**src/rtl/scoreboard_pkg.sv**
```systemverilog
// Shared scoreboard definitions: seven-segment patterns, digit-select encodings
// and the per-cycle button event type.
package scoreboard_pkg;

    typedef logic [3:0] bcd_t;
    typedef logic [6:0] seg_t;
    typedef logic [1:0] dig_sel_t;

    // Segment order is {a, b, c, d, e, f, g}, active-high.
    localparam seg_t SEG_0     = 7'b1111110;
    localparam seg_t SEG_1     = 7'b0110000;
    localparam seg_t SEG_2     = 7'b1101101;
    localparam seg_t SEG_3     = 7'b1111001;
    localparam seg_t SEG_4     = 7'b0110011;
    localparam seg_t SEG_5     = 7'b1011011;
    localparam seg_t SEG_6     = 7'b1011111;
    localparam seg_t SEG_7     = 7'b1110000;
    localparam seg_t SEG_8     = 7'b1111111;
    localparam seg_t SEG_9     = 7'b1111011;
    localparam seg_t SEG_BLANK = 7'b0000000;

    localparam dig_sel_t DIG_ONES = 2'b01;
    localparam dig_sel_t DIG_TENS = 2'b10;

    typedef enum logic [1:0] {
        EvNone,
        EvUp,
        EvDown
    } evt_e;

    function automatic seg_t bcd_pattern(input bcd_t digit);
        seg_t pat;
        case (digit)
            4'd0:    pat = SEG_0;
            4'd1:    pat = SEG_1;
            4'd2:    pat = SEG_2;
            4'd3:    pat = SEG_3;
            4'd4:    pat = SEG_4;
            4'd5:    pat = SEG_5;
            4'd6:    pat = SEG_6;
            4'd7:    pat = SEG_7;
            4'd8:    pat = SEG_8;
            4'd9:    pat = SEG_9;
            default: pat = SEG_BLANK;
        endcase
        return pat;
    endfunction

    // Simultaneous up and down requests cancel each other out.
    function automatic evt_e resolve_evt(input logic up_evt, input logic down_evt);
        evt_e evt;
        if (up_evt && !down_evt) begin
            evt = EvUp;
        end else if (down_evt && !up_evt) begin
            evt = EvDown;
        end else begin
            evt = EvNone;
        end
        return evt;
    endfunction

endpackage

```
**src/rtl/bcd_to_7seg.sv**
```systemverilog
// Combinational BCD digit to seven-segment pattern decoder with blanking.
module bcd_to_7seg
    import scoreboard_pkg::*;
(
    input  logic [3:0] bcd,
    input  logic       blank,
    output logic [6:0] seg
);

    always_comb begin
        seg = SEG_BLANK;
        if (!blank) begin
            seg = bcd_pattern(bcd);
        end
    end

endmodule

```
**src/rtl/score_counter.sv**
```systemverilog
// Two-digit BCD score register with edge-detected up/down requests, limit or
// wrap handling, and a time-multiplexed two-digit seven-segment display.
module score_counter
    import scoreboard_pkg::*;
#(
    parameter int unsigned MAX_SCORE  = 99,
    parameter int unsigned WRAP       = 0,
    parameter int unsigned MUX_PERIOD = 5
) (
    input  logic       clk_1khz,
    input  logic       rst_i,
    input  logic       count_up,
    input  logic       count_down,
    output logic [3:0] score_tens_o,
    output logic [3:0] score_ones_o,
    output logic [6:0] seg_o,
    output logic [1:0] digit_sel_o,
    output logic       changed_o
);

    localparam bcd_t MAX_TENS = 4'(MAX_SCORE / 10);
    localparam bcd_t MAX_ONES = 4'(MAX_SCORE % 10);

    localparam int unsigned CNT_W = (MUX_PERIOD > 1) ? $clog2(MUX_PERIOD) : 1;
    localparam logic [CNT_W-1:0] MUX_LAST = CNT_W'(MUX_PERIOD - 1);

    logic up_q, down_q;
    bcd_t tens_q, tens_d;
    bcd_t ones_q, ones_d;
    logic changed_q, changed_d;
    logic [CNT_W-1:0] mux_cnt_q, mux_cnt_d;
    dig_sel_t sel_q, sel_d;

    logic up_evt, down_evt;
    logic at_max, at_zero;
    evt_e evt;

    logic disp_tens;
    bcd_t disp_digit;
    logic disp_blank;

    always_ff @(posedge clk_1khz) begin
        if (!rst_i) begin
            up_q      <= 1'b0;
            down_q    <= 1'b0;
            tens_q    <= 4'd0;
            ones_q    <= 4'd0;
            changed_q <= 1'b0;
            mux_cnt_q <= '0;
            sel_q     <= DIG_ONES;
        end else begin
            up_q      <= count_up;
            down_q    <= count_down;
            tens_q    <= tens_d;
            ones_q    <= ones_d;
            changed_q <= changed_d;
            mux_cnt_q <= mux_cnt_d;
            sel_q     <= sel_d;
        end
    end

    assign up_evt   = count_up & ~up_q;
    assign down_evt = count_down & ~down_q;
    assign at_max   = (tens_q == MAX_TENS) && (ones_q == MAX_ONES);
    assign at_zero  = (tens_q == 4'd0) && (ones_q == 4'd0);

    always_comb begin
        evt       = resolve_evt(up_evt, down_evt);
        tens_d    = tens_q;
        ones_d    = ones_q;
        changed_d = 1'b0;
        unique case (evt)
            EvUp: begin
                if (at_max) begin
                    if (WRAP != 0) begin
                        tens_d    = 4'd0;
                        ones_d    = 4'd0;
                        changed_d = 1'b1;
                    end
                end else begin
                    changed_d = 1'b1;
                    if (ones_q == 4'd9) begin
                        ones_d = 4'd0;
                        tens_d = tens_q + 4'd1;
                    end else begin
                        ones_d = ones_q + 4'd1;
                    end
                end
            end
            EvDown: begin
                if (at_zero) begin
                    if (WRAP != 0) begin
                        tens_d    = MAX_TENS;
                        ones_d    = MAX_ONES;
                        changed_d = 1'b1;
                    end
                end else begin
                    changed_d = 1'b1;
                    if (ones_q == 4'd0) begin
                        ones_d = 4'd9;
                        tens_d = tens_q - 4'd1;
                    end else begin
                        ones_d = ones_q - 4'd1;
                    end
                end
            end
            default: begin
            end
        endcase
    end

    always_comb begin
        mux_cnt_d = mux_cnt_q + 1'b1;
        sel_d     = sel_q;
        if (mux_cnt_q == MUX_LAST) begin
            mux_cnt_d = '0;
            sel_d     = (sel_q == DIG_ONES) ? DIG_TENS : DIG_ONES;
        end
    end

    // Leading-zero blanking applies only to the tens position.
    always_comb begin
        disp_tens  = (sel_q == DIG_TENS);
        disp_digit = disp_tens ? tens_q : ones_q;
        disp_blank = disp_tens && (tens_q == 4'd0);
    end

    bcd_to_7seg u_seg (
        .bcd  (disp_digit),
        .blank(disp_blank),
        .seg  (seg_o)
    );

    assign score_tens_o = tens_q;
    assign score_ones_o = ones_q;
    assign digit_sel_o  = sel_q;
    assign changed_o    = changed_q;

endmodule
```
**config.mk**
```make
export PLATFORM = asap7
export DESIGN_NAME = score_counter
export DESIGN_NICKNAME = d
export VERILOG_FILES = /design/src/rtl/scoreboard_pkg.sv /design/src/rtl/bcd_to_7seg.sv /design/src/rtl/score_counter.sv
export SDC_FILE = /design/constraint.sdc
export NUM_CORES = 1
export LEC_CHECK = 0
export BUFFER_PORTS_ARGS = -buffer_cell BUFx2_ASAP7_75t_R
export CELL_PAD_IN_SITES_DETAIL_PLACEMENT = 1
export CELL_PAD_IN_SITES_GLOBAL_PLACEMENT = 1
export CORE_MARGIN = 2
export CORE_UTILIZATION = 40
export CORNER = TC
export DETAILED_ROUTE_END_ITERATION = 8
export PLACE_DENSITY = 0.73
export SLEW_MARGIN = 25
export SYNTH_ARGS = -nofsm -noshare
export SYNTH_HDL_FRONTEND = slang
export SYNTH_SLANG_ARGS = --single-unit
```
**constraint.sdc**
```tcl
# times in ps, capacitances in fF
create_clock -name clk_1khz -period 820 [get_ports clk_1khz]
set_input_delay 164 -clock clk_1khz [delete_from_list [all_inputs] [get_ports clk_1khz]]
set_output_delay 164 -clock clk_1khz [all_outputs]
set_load 2 [all_outputs]
```
==> results of run 1 <==
## metal layers
| metal | vias up | part of all wire | GRT usage |
|---|---|---|---|
| M2 | 814 | 0.40 | 0.0905 |
| M6 | 0 | 0 | 0 |
| M3 | 58 | 0.50 | 0.0913 |
| M7 | - | 0 | 0 |
| M1 | 600 | - | - |
| M4 | 14 | 0.076 | 0.0199 |
| M5 | 0 | 0.019 | 0.0109 |
## flip-flops by register name, indices dropped and copies added (netlist names)
| name | count |
|---|---|
| score_ones_o | 4 |
| score_tens_o | 4 |
| mux_cnt_q | 3 |
| digit_sel_o | 2 |
| changed_o | 1 |
| down_q | 1 |
| up_q | 1 |
## report_power, final
part           leakage (nW)  switching (mW)  internal, mW  total, mW
Clock                 0.205         0.00738       0.00382     0.0112
Combinational          15.7          0.0182        0.0184     0.0366
Sequential             3.57         0.00361        0.0257     0.0293
## cell type report
class | instances | area (sq um) | area share
clock buffers | 3 | 0.219 | 0.0102
inverters | 15 | 0.714 | 0.0332
multi-input cells | 121 | 12.9 | 0.601
flip-flops and latches | 16 | 4.67 | 0.217
well taps | 50 | 1.46 | 0.0677
repair buffers | 21 | 1.53 | 0.0711
## critical path, delay by kind of cell, from the launching register on
kind | cells | cell delay, ps
AOI/OAI and AO/OA | 3 | 90
buffers and inverters | 2 | 61
DFF | 1 | 85
and+or+nand+nor | 1 | 40
## layout by cell type, fill, tap and decap left out, types with 2 or more instances in the layout
cell | Yosys | final
AOI21x1 | 5 | 5
NAND2x1 | 16 | 16
OR3x1 | 6 | 6
AOI22x1 | 3 | 3
BUFx2 | 4 | 24
AND5x1 | 2 | 2
XNOR2x2 | 4 | 4
OA21x2 | 16 | 16
OR2x2 | 3 | 3
AO21x1 | 10 | 10
NOR2x1 | 4 | 4
INVx2 | 4 | 4
INVx1 | 11 | 11
AND2x2 | 13 | 13
DFFHQNx1 | 16 | 16
OA211x2 | 8 | 8
AOI211x1 | 3 | 3
XOR2x2 | 2 | 2
AND3x1 | 7 | 7
AND4x1 | 8 | 8
OAI21x1 | 2 | 2
AO22x2 | 2 | 2
## metrics by stage
| stage | cell area, sq um | hold WS [ps] | util | instances |
|---|---|---|---|---|
| detailed placement | 21.3 | 76.7 | 0.460 | 223 |
| finish | 21.5 | 76.5 | 0.465 | 226 |
| global placement | 21.3 | 75.6 | 0.460 | 223 |
| global route | 21.5 | 78.4 | 0.465 | 226 |
| CTS | 21.5 | 76.6 | 0.465 | 226 |
| floorplan | 19.1 | 71.9 | - | 161 |
## worst min path at each step
stage | cells after the start | to | slack [ps] | from
finish | 1 | mux_cnt_q[0]$_SDFF_PP0_ | 77 | mux_cnt_q[0]$_SDFF_PP0_
CTS | 1 | mux_cnt_q[0]$_SDFF_PP0_ | 77 | mux_cnt_q[0]$_SDFF_PP0_
floorplan | 1 | mux_cnt_q[0]$_SDFF_PP0_ | 72 | mux_cnt_q[0]$_SDFF_PP0_
detailed placement | 1 | mux_cnt_q[0]$_SDFF_PP0_ | 77 | mux_cnt_q[0]$_SDFF_PP0_
global route | 1 | mux_cnt_q[0]$_SDFF_PP0_ | 78 | mux_cnt_q[0]$_SDFF_PP0_
global placement | 1 | mux_cnt_q[0]$_SDFF_PP0_ | 76 | mux_cnt_q[0]$_SDFF_PP0_
## logic make-up (layout without fill, tap and decap cells)
group / Yosys count / in the layout / share of synthesized area
AND/OR/NAND/NOR: 61 / 61 / 0.293
AO/OA/AOI/OAI: 53 / 53 / 0.323
buffers and inverters: 24 / 39 / 0.0786
flip-flops: 16 / 16 / 0.244
XOR/XNOR: 6 / 6 / 0.0503
adder cells (fa/ha/maj): 1 / 1 / 0.0107
==> results.txt, run 1 <==
FF-to-FF path depth -> 5
drt pass-1 iters -> 3
first element of the critical path -> score_ones_o[0]$_SDFFE_PN0P_
Ys Warns -> 1
post-synth cell types -> 31
Layout Nets -> 183
slew at the pin closest to its max-slew limit -> 80.1 ps
area leader, netlist -> DFFHQNx1
# Post-CTS Setup Buffers -> 0
cell area after synthesis -> 19.1 sq um
dpl hpwl -> 344 um
CP Capture Point -> seg_o[3]
worst vdd ir -> 0.567 mV
Clock Sinks -> 16
Tmin final -> 487 ps
Setup WS post-layout -> 333 ps
Core Footprint -> 46.3 sq um
CTS clk-pin slew, worst paths -> 30 ps
power per cell area -> 3580 mW/mm^2
clk_skew -> 3.62 ps
die area -> 119 sq um
PortBufs -> 21
Yosys reg bits -> 16
fin. max-slew vios -> 0
Highest Clock Rate -> 2050 MHz
Startpoint Class -> flip-flop
run status -> finished clean
fraction of layout instances using a drive strength above 1 -> 0.443
Critical Path AT -> 323 ps
Hold Crit Class -> reg2reg
wire length per cell after detailed routing -> 1.87 um
WP data required -> 656 ps
total routed wirelength -> 422 um
unrepaired setup endpoints after global routing -> no
M3 Wirelength -> 213 um
Synth top area share -> 0.244
hold-fix buffers at CTS -> 0
Clock Tree Root -> BUFx2
vias in the first global route -> 1444
Cells after Synth -> 161
largest net degree at the start of global routing -> 17
Initial Utilization -> 0.413
# diodes -> 0
Crit path largest cell delay -> 85 ps
grt total ovfl -> 0
DR WL M4 -> 32 um
num ports -> 22
Worst Path Max Fanout -> 10
die height -> 10.9 um
Rel. slew slack -> 0.750
Place WS -> 388 ps
Total GRT Usage -> 0.0441
# resized after CTS -> 0
fillers -> 334
placer congestion estimate -> 0.561
Worst setup EP type -> output pin
Residual DRC -> 0
number of max-cap violations -> 0
Synth area leaders -> DFFHQNx1, OA21x2, NAND2x1
Avg Inst Size Synth -> 0.119 sq um
worst reg2reg endpoint -> score_ones_o[2]$_SDFFE_PN0P_
final hold violations -> 0
reg2reg start -> score_ones_o[0]$_SDFFE_PN0P_
first-pass GRT wire length -> 698 um
Final ANT Viol Nets -> 0
Final Setup Violations -> 0
cell row count -> 25
Worst-Skew Late Latency -> 44 ps
Most used DFF post-synth -> DFFHQNx1
M2 WL -> 167 um
H-tree depth -> 1
Cell Chain, Critical Path -> INVx1, AO21x1, AND4x1, AOI22x1, OA211x2, BUFx2
DR iter-0 viols -> 21
CTS Buffer Depth -> 2
CTS Buf Count -> 3
top cells by count, synth -> DFFHQNx1, NAND2x1, OA21x2
Leakage -> 19.5 nW
part of the Yosys area used for sequential elements -> 0.244
R2R setup slack -> 546 ps
Crit-path slowest cell -> DFFHQNx1
crit path kind -> reg2out
chip width -> 10.9 um
Syn Nets -> 166
Async SR Flop Fraction -> 0
Vias -> 1486
Layout area overhead -> 12.7%
Via density -> 6.58
final cycle utilization of the critical path -> 0.594
CTS tree -> done
Final Power -> 0.0772 mW
final setup TNS -> 0 ps
(Power assumes the default switching activity.)
==> inputs of run 2 (changes only) <==
--- a/config.mk
+++ b/config.mk
@@ -12,7 +12,7 @@
 export CORE_UTILIZATION = 40
 export CORNER = TC
 export DETAILED_ROUTE_END_ITERATION = 8
-export PLACE_DENSITY = 0.73
+export PLACE_DENSITY = 0.76
 export SLEW_MARGIN = 25
 export SYNTH_ARGS = -nofsm -noshare
 export SYNTH_HDL_FRONTEND = slang
==> constraint.sdc (replaced) <==
# times in ps, capacitances in fF
create_clock -name clk_1khz -period 398 [get_ports clk_1khz]
set_input_delay 79.6 -clock clk_1khz [delete_from_list [all_inputs] [get_ports clk_1khz]]
set_output_delay 79.6 -clock clk_1khz [all_outputs]
set_load 2 [all_outputs]
==> run 2 against run 1 <==
Net effect: hold slack got worse by 25 ps; final cell count grew 5.8%; die area is the same; via count up 5.2%; total power grew 120%; first-iteration DRC count is 130% higher; routed wire length up 2.8%; largest power group unchanged; critical endpoint is now seg_o[1]; design area grew 5.8%; setup slack got worse by 320 ps; non-clock buffer count up 12; clock power increased to 2.6 times the previous value; clock skew is 1.4 ps higher.
==> results.txt, run 2 (synthesized netlist as in run 1, its figures left out) <==
FF-to-FF path depth -> 6
num ports -> 22
Worst setup EP type -> output pin
final cycle utilization of the critical path -> 0.973
Clock Sinks -> 16
Leakage -> 22.1 nW
Vias -> 1563
first-pass GRT wire length -> 702 um
worst reg2reg endpoint -> score_ones_o[2]$_SDFFE_PN0P_
CTS Buf Count -> 3
hold depth -> 2
hold endpoint -> down_q$_SDFF_PN0_
final setup TNS -> 0 ps
CTS Buffer Depth -> 2
hold_sp -> count_down
commonest non-fill, non-tap cells in the layout -> BUFx2, NAND2x1, OA21x2
Final Setup Violations -> 0
Setup WS post-layout -> 10.8 ps
Rel. slew slack -> 0.797
Layout area overhead -> 19.1%
hold-fix buffers at CTS -> 0
run status -> finished clean
Layout Nets -> 195
die height -> 10.9 um
Place WS -> 52.5 ps
Core Footprint -> 46.3 sq um
worst vdd ir -> 1.24 mV
M4 GRT Util -> 0.0179
Tmin final -> 387 ps
total routed wirelength -> 434 um
Highest Clock Rate -> 2580 MHz
Clock Tree Root -> BUFx2
chip width -> 10.9 um
fin. max-slew vios -> 0
wire length per cell after detailed routing -> 1.82 um
M2 Use GR -> 0.0852
DR iter-0 viols -> 48
Startpoint Class -> flip-flop
Via density -> 6.54
drt pass-1 iters -> 2
CTS clk-pin slew, worst paths -> 34 ps
# diodes -> 0
Residual DRC -> 0
first element of the critical path -> score_ones_o[3]$_SDFFE_PN0P_
R2R setup slack -> 126 ps
Worst Path Max Fanout -> 7
GRT busiest layer -> M3
placer congestion estimate -> 0.546
vias in the first global route -> 1540
number of max-cap violations -> 0
H-tree depth -> 1
crit path kind -> reg2out
grt total ovfl -> 0
cell row count -> 25
Final ANT Viol Nets -> 0
PortBufs -> 21
Final Power -> 0.169 mW
Initial Utilization -> 0.413
Worst-Skew Late Latency -> 46 ps
Hold Crit Class -> in2reg
dpl hpwl -> 343 um
fillers -> 345
reg2reg start -> score_ones_o[0]$_SDFFE_PN0P_
clk_skew -> 4.98 ps
unrepaired setup endpoints after global routing -> no
die area -> 119 sq um
slew at the pin closest to its max-slew limit -> 65.0 ps
most common cell after layout, fill and taps aside -> BUFx2
power per cell area -> 7430 mW/mm^2
Critical Path AT -> 308 ps
final hold violations -> 0
fraction of layout instances using a drive strength above 1 -> 0.508
GRT M3 Usage -> 0.0946
largest net degree at the start of global routing -> 17
Total GRT Usage -> 0.0436
WP data required -> 318 ps
CTS tree -> done
[run 2: report_power, final]
part	total, mW	leakage [nW]	switching, mW	internal [mW]
registers	0.0570	3.77	0.00390	0.0531
clock network	0.0294	0.341	0.0170	0.0124
logic	0.0830	18.0	0.0418	0.0411
total	0.169	22.1	0.0627	0.107
[run 2: repair_timing]
action / CTS / global route
gates cloned: 0 / 0
gates resized for setup: 2 / 3
setup endpoints to repair: 4 / 4
setup buffers: 2 / 7
[run 2: metrics by stage]
step,cells,hold WS [ps],util,cell area [sq um]
after detailed placement,226,76.6,0.466,21.6
after global routing,239,47.9,0.492,22.8
after global placement,226,75.7,0.466,21.6
after CTS,232,50.4,0.478,22.1
after floorplan,161,71.9,-,19.1
final,239,51.5,0.492,22.8
[run 2: worst max-delay path by stage]
stage                     endpoint  cells after the start  slack [ps]
final                     seg_o[1]                      6          11
after CTS                 seg_o[3]                      6           3
after floorplan           seg_o[3]                      5          86
after global placement    seg_o[3]                      6          57
after global routing      seg_o[1]                      6         0.1
after detailed placement  seg_o[1]                      6          53
[run 2: routing by layer]
metal,routed length (um),share of wire,vias up
M7,0,0,-
M3,226,0.52,60
M1,-,-,625
M5,13,0.030,0
M4,28,0.065,14
M6,0,0,0
M2,165,0.38,864
[run 2: final cells by class]
| class | instances | area [sq um] | share of cell area |
|---|---|---|---|
| Timing Repair Buffer | 33 | 2.58 | 0.113 |
| Inverter | 15 | 0.729 | 0.0320 |
| Multi-Input combinational cell | 121 | 12.9 | 0.568 |
| Tap cell | 50 | 1.46 | 0.0640 |
| Clock buffer | 4 | 0.335 | 0.0147 |
| Sequential cell | 16 | 4.72 | 0.207 |
[run 2: worst max-delay path, stage by stage, from the launching register on]
cell and delay, ps:
DFFHQNx1 81, INVx1 33, AO21x1 32, NAND2x1 26, OA21x2 29, OA211x2 36, BUFx2 23
==> inputs of run 3 (changes only) <==
--- a/config.mk
+++ b/config.mk
@@ -13,6 +13,7 @@
 export CORNER = TC
 export DETAILED_ROUTE_END_ITERATION = 8
 export PLACE_DENSITY = 0.76
+export REMOVE_ABC_BUFFERS = 1
 export SLEW_MARGIN = 25
 export SYNTH_ARGS = -nofsm -noshare
 export SYNTH_HDL_FRONTEND = slang
==> constraint.sdc (replaced) <==
# times in ps, capacitances in fF
create_clock -name clk_1khz -period 340 [get_ports clk_1khz]
set_input_delay 68 -clock clk_1khz [delete_from_list [all_inputs] [get_ports clk_1khz]]
set_output_delay 68 -clock clk_1khz [all_outputs]
set_load 2 [all_outputs]
==> run 3 against run 2 <==
Net effect: the flow now finishes with violations (negative setup slack); sequential power is 15% higher; clock skew shrank 1.2 ps; via count grew 4.0%; combinational power is 30% higher; sequential cell count unchanged; critical path type unchanged; largest cell class unchanged; largest power group unchanged.
==> results.txt, run 3 (synthesized netlist as in run 1, its figures left out) <==
FF-to-FF path depth -> 7
utilization after layout -> 0.515
die height -> 10.9 um
Rel. slew slack -> 0.803
fraction of layout instances using a drive strength above 1 -> 0.533
die area -> 119 sq um
final hold violations -> 0
most common cell after layout, fill and taps aside -> BUFx3
Final Setup Violations -> 6
Leakage -> 24.5 nW
CTS Buf Count -> 3
vias in the first global route -> 1580
CTS Buffer Depth -> 2
H-tree depth -> 1
final cycle utilization of the critical path -> 1.05
PortBufs -> 21
Worst Path Max Fanout -> 10
Tmin final -> 356 ps
power per cell area -> 8700 mW/mm^2
worst vdd ir -> 1.34 mV
Cell Chain, Critical Path -> INVx2, AO21x2, AND4x1, AOI22x1, OA211x2, BUFx6f
Setup WS post-layout -> -15.9 ps
R2R setup slack -> 63 ps
Clock Tree Root -> BUFx2
Vias -> 1626
commonest non-fill, non-tap cells in the layout -> BUFx3, BUFx2, NAND2x1, OA21x2, DFFHQNx1
reg2reg start -> score_tens_o[2]$_SDFFE_PN0P_
num ports -> 22
Clock Sinks -> 16
CTS tree -> done
CTS clk-pin slew, worst paths -> 30 ps
Residual DRC -> 0
Worst-Skew Late Latency -> 45 ps
worst reg2reg endpoint -> score_tens_o[0]$_SDFFE_PN0P_
hold endpoint -> down_q$_SDFF_PN0_
Crit path largest cell delay -> 61 ps
Layout Nets -> 203
hold depth -> 2
Initial Utilization -> 0.413
dpl hpwl -> 357 um
Startpoint Class -> flip-flop
Critical Path AT -> 288 ps
hold-fix buffers at CTS -> 0
Total GRT Usage -> 0.0470
drt pass-1 iters -> 2
DP Cell Count -> 233
Highest Clock Rate -> 2810 MHz
grt total ovfl -> 0
Post-Layout Cell Count -> 247
placer congestion estimate -> 0.568
fin. max-slew vios -> 0
unrepaired setup endpoints after global routing -> yes
Core Footprint -> 46.3 sq um
WP data required -> 272 ps
slew at the pin closest to its max-slew limit -> 63.1 ps
first-pass GRT wire length -> 749 um
number of max-cap violations -> 0
DR iter-0 viols -> 55
clk_skew -> 3.75 ps
Layout area overhead -> 24.8%
Crit-path slowest cell -> DFFHQNx1
wire length per cell after detailed routing -> 1.82 um
run status -> finished with violations
crit path kind -> reg2out
cell row count -> 25
# diodes -> 0
hold_sp -> count_down
chip width -> 10.9 um
Worst setup EP type -> output pin
largest net degree at the start of global routing -> 17
violated checks -> negative setup slack
Hold Crit Class -> in2reg
Via density -> 6.58
Final ANT Viol Nets -> 0
Final Power -> 0.207 mW
total routed wirelength -> 450 um
[run 3: routing by layer]
| metal | track usage | share of wire | vias up | wire, um |
|---|---|---|---|---|
| M7 | 0 | 0 | - | 0 |
| M1 | - | - | 641 | - |
| M5 | 0.00990 | 0.033 | 0 | 15 |
| M3 | 0.0996 | 0.51 | 85 | 228 |
| M4 | 0.0232 | 0.10 | 17 | 46 |
| M2 | 0.0938 | 0.36 | 883 | 160 |
| M6 | 0 | 0 | 0 | 0 |
[run 3: through the flow]
stage	hold WS (ps)	TNS, ps	setup WS (ps)	cell area, sq um
2_1_floorplan	64.1	0	30.9	18.3
3_3_place_gp	77.0	0	31.0	22.2
3_5_place_dp	77.4	0	27.8	22.2
4_1_cts	39.6	-64.2	-16.7	23.5
5_1_grt	37.8	-123	-26.5	23.9
6_report	40.1	-53.6	-15.9	23.9
[run 3: power breakdown]
group / total, mW / internal [mW] / switching (mW)
logic: 0.108 / 0.0566 / 0.0514
registers: 0.0658 / 0.0620 / 0.00382
clock network: 0.0337 / 0.0145 / 0.0192
[run 3: worst max path at each step]
stage | from | to | slack [ps]
after floorplan | score_ones_o[0]$_SDFFE_PN0P_ | seg_o[3] | 31
after global placement | digit_sel_o[0]$_SDFFE_PN1P_ | seg_o[3] | 31
after detailed placement | digit_sel_o[0]$_SDFFE_PN1P_ | seg_o[3] | 28
after CTS | score_tens_o[1]$_SDFFE_PN0P_ | seg_o[3] | -17
after global routing | digit_sel_o[1]$_SDFFE_PN0P_ | seg_o[3] | -27
final | digit_sel_o[1]$_SDFFE_PN0P_ | seg_o[3] | -16
[run 3: critical path: cells and delay by family (launching register included)]
kind	cells	cell delay, ps
compound gates	3	93
buf+inv	2	45
flops	1	61
simple gates	1	40
[run 3: cell type report]
class	instances	area [sq um]
fillers	342	22.4
multi-input cells	121	13.0
flip-flops and latches	16	4.68
repair buffers	41	3.65
well taps	50	1.46
inverters	15	0.714
clock buffers	4	0.335
[run 3: repair_timing]
item                                    CTS  global route
resized for setup                        14             1
endpoints found under the hold margin     0             0
pin swaps                                 3             0
setup buffers                             7             3
endpoints found under the setup margin    7             7
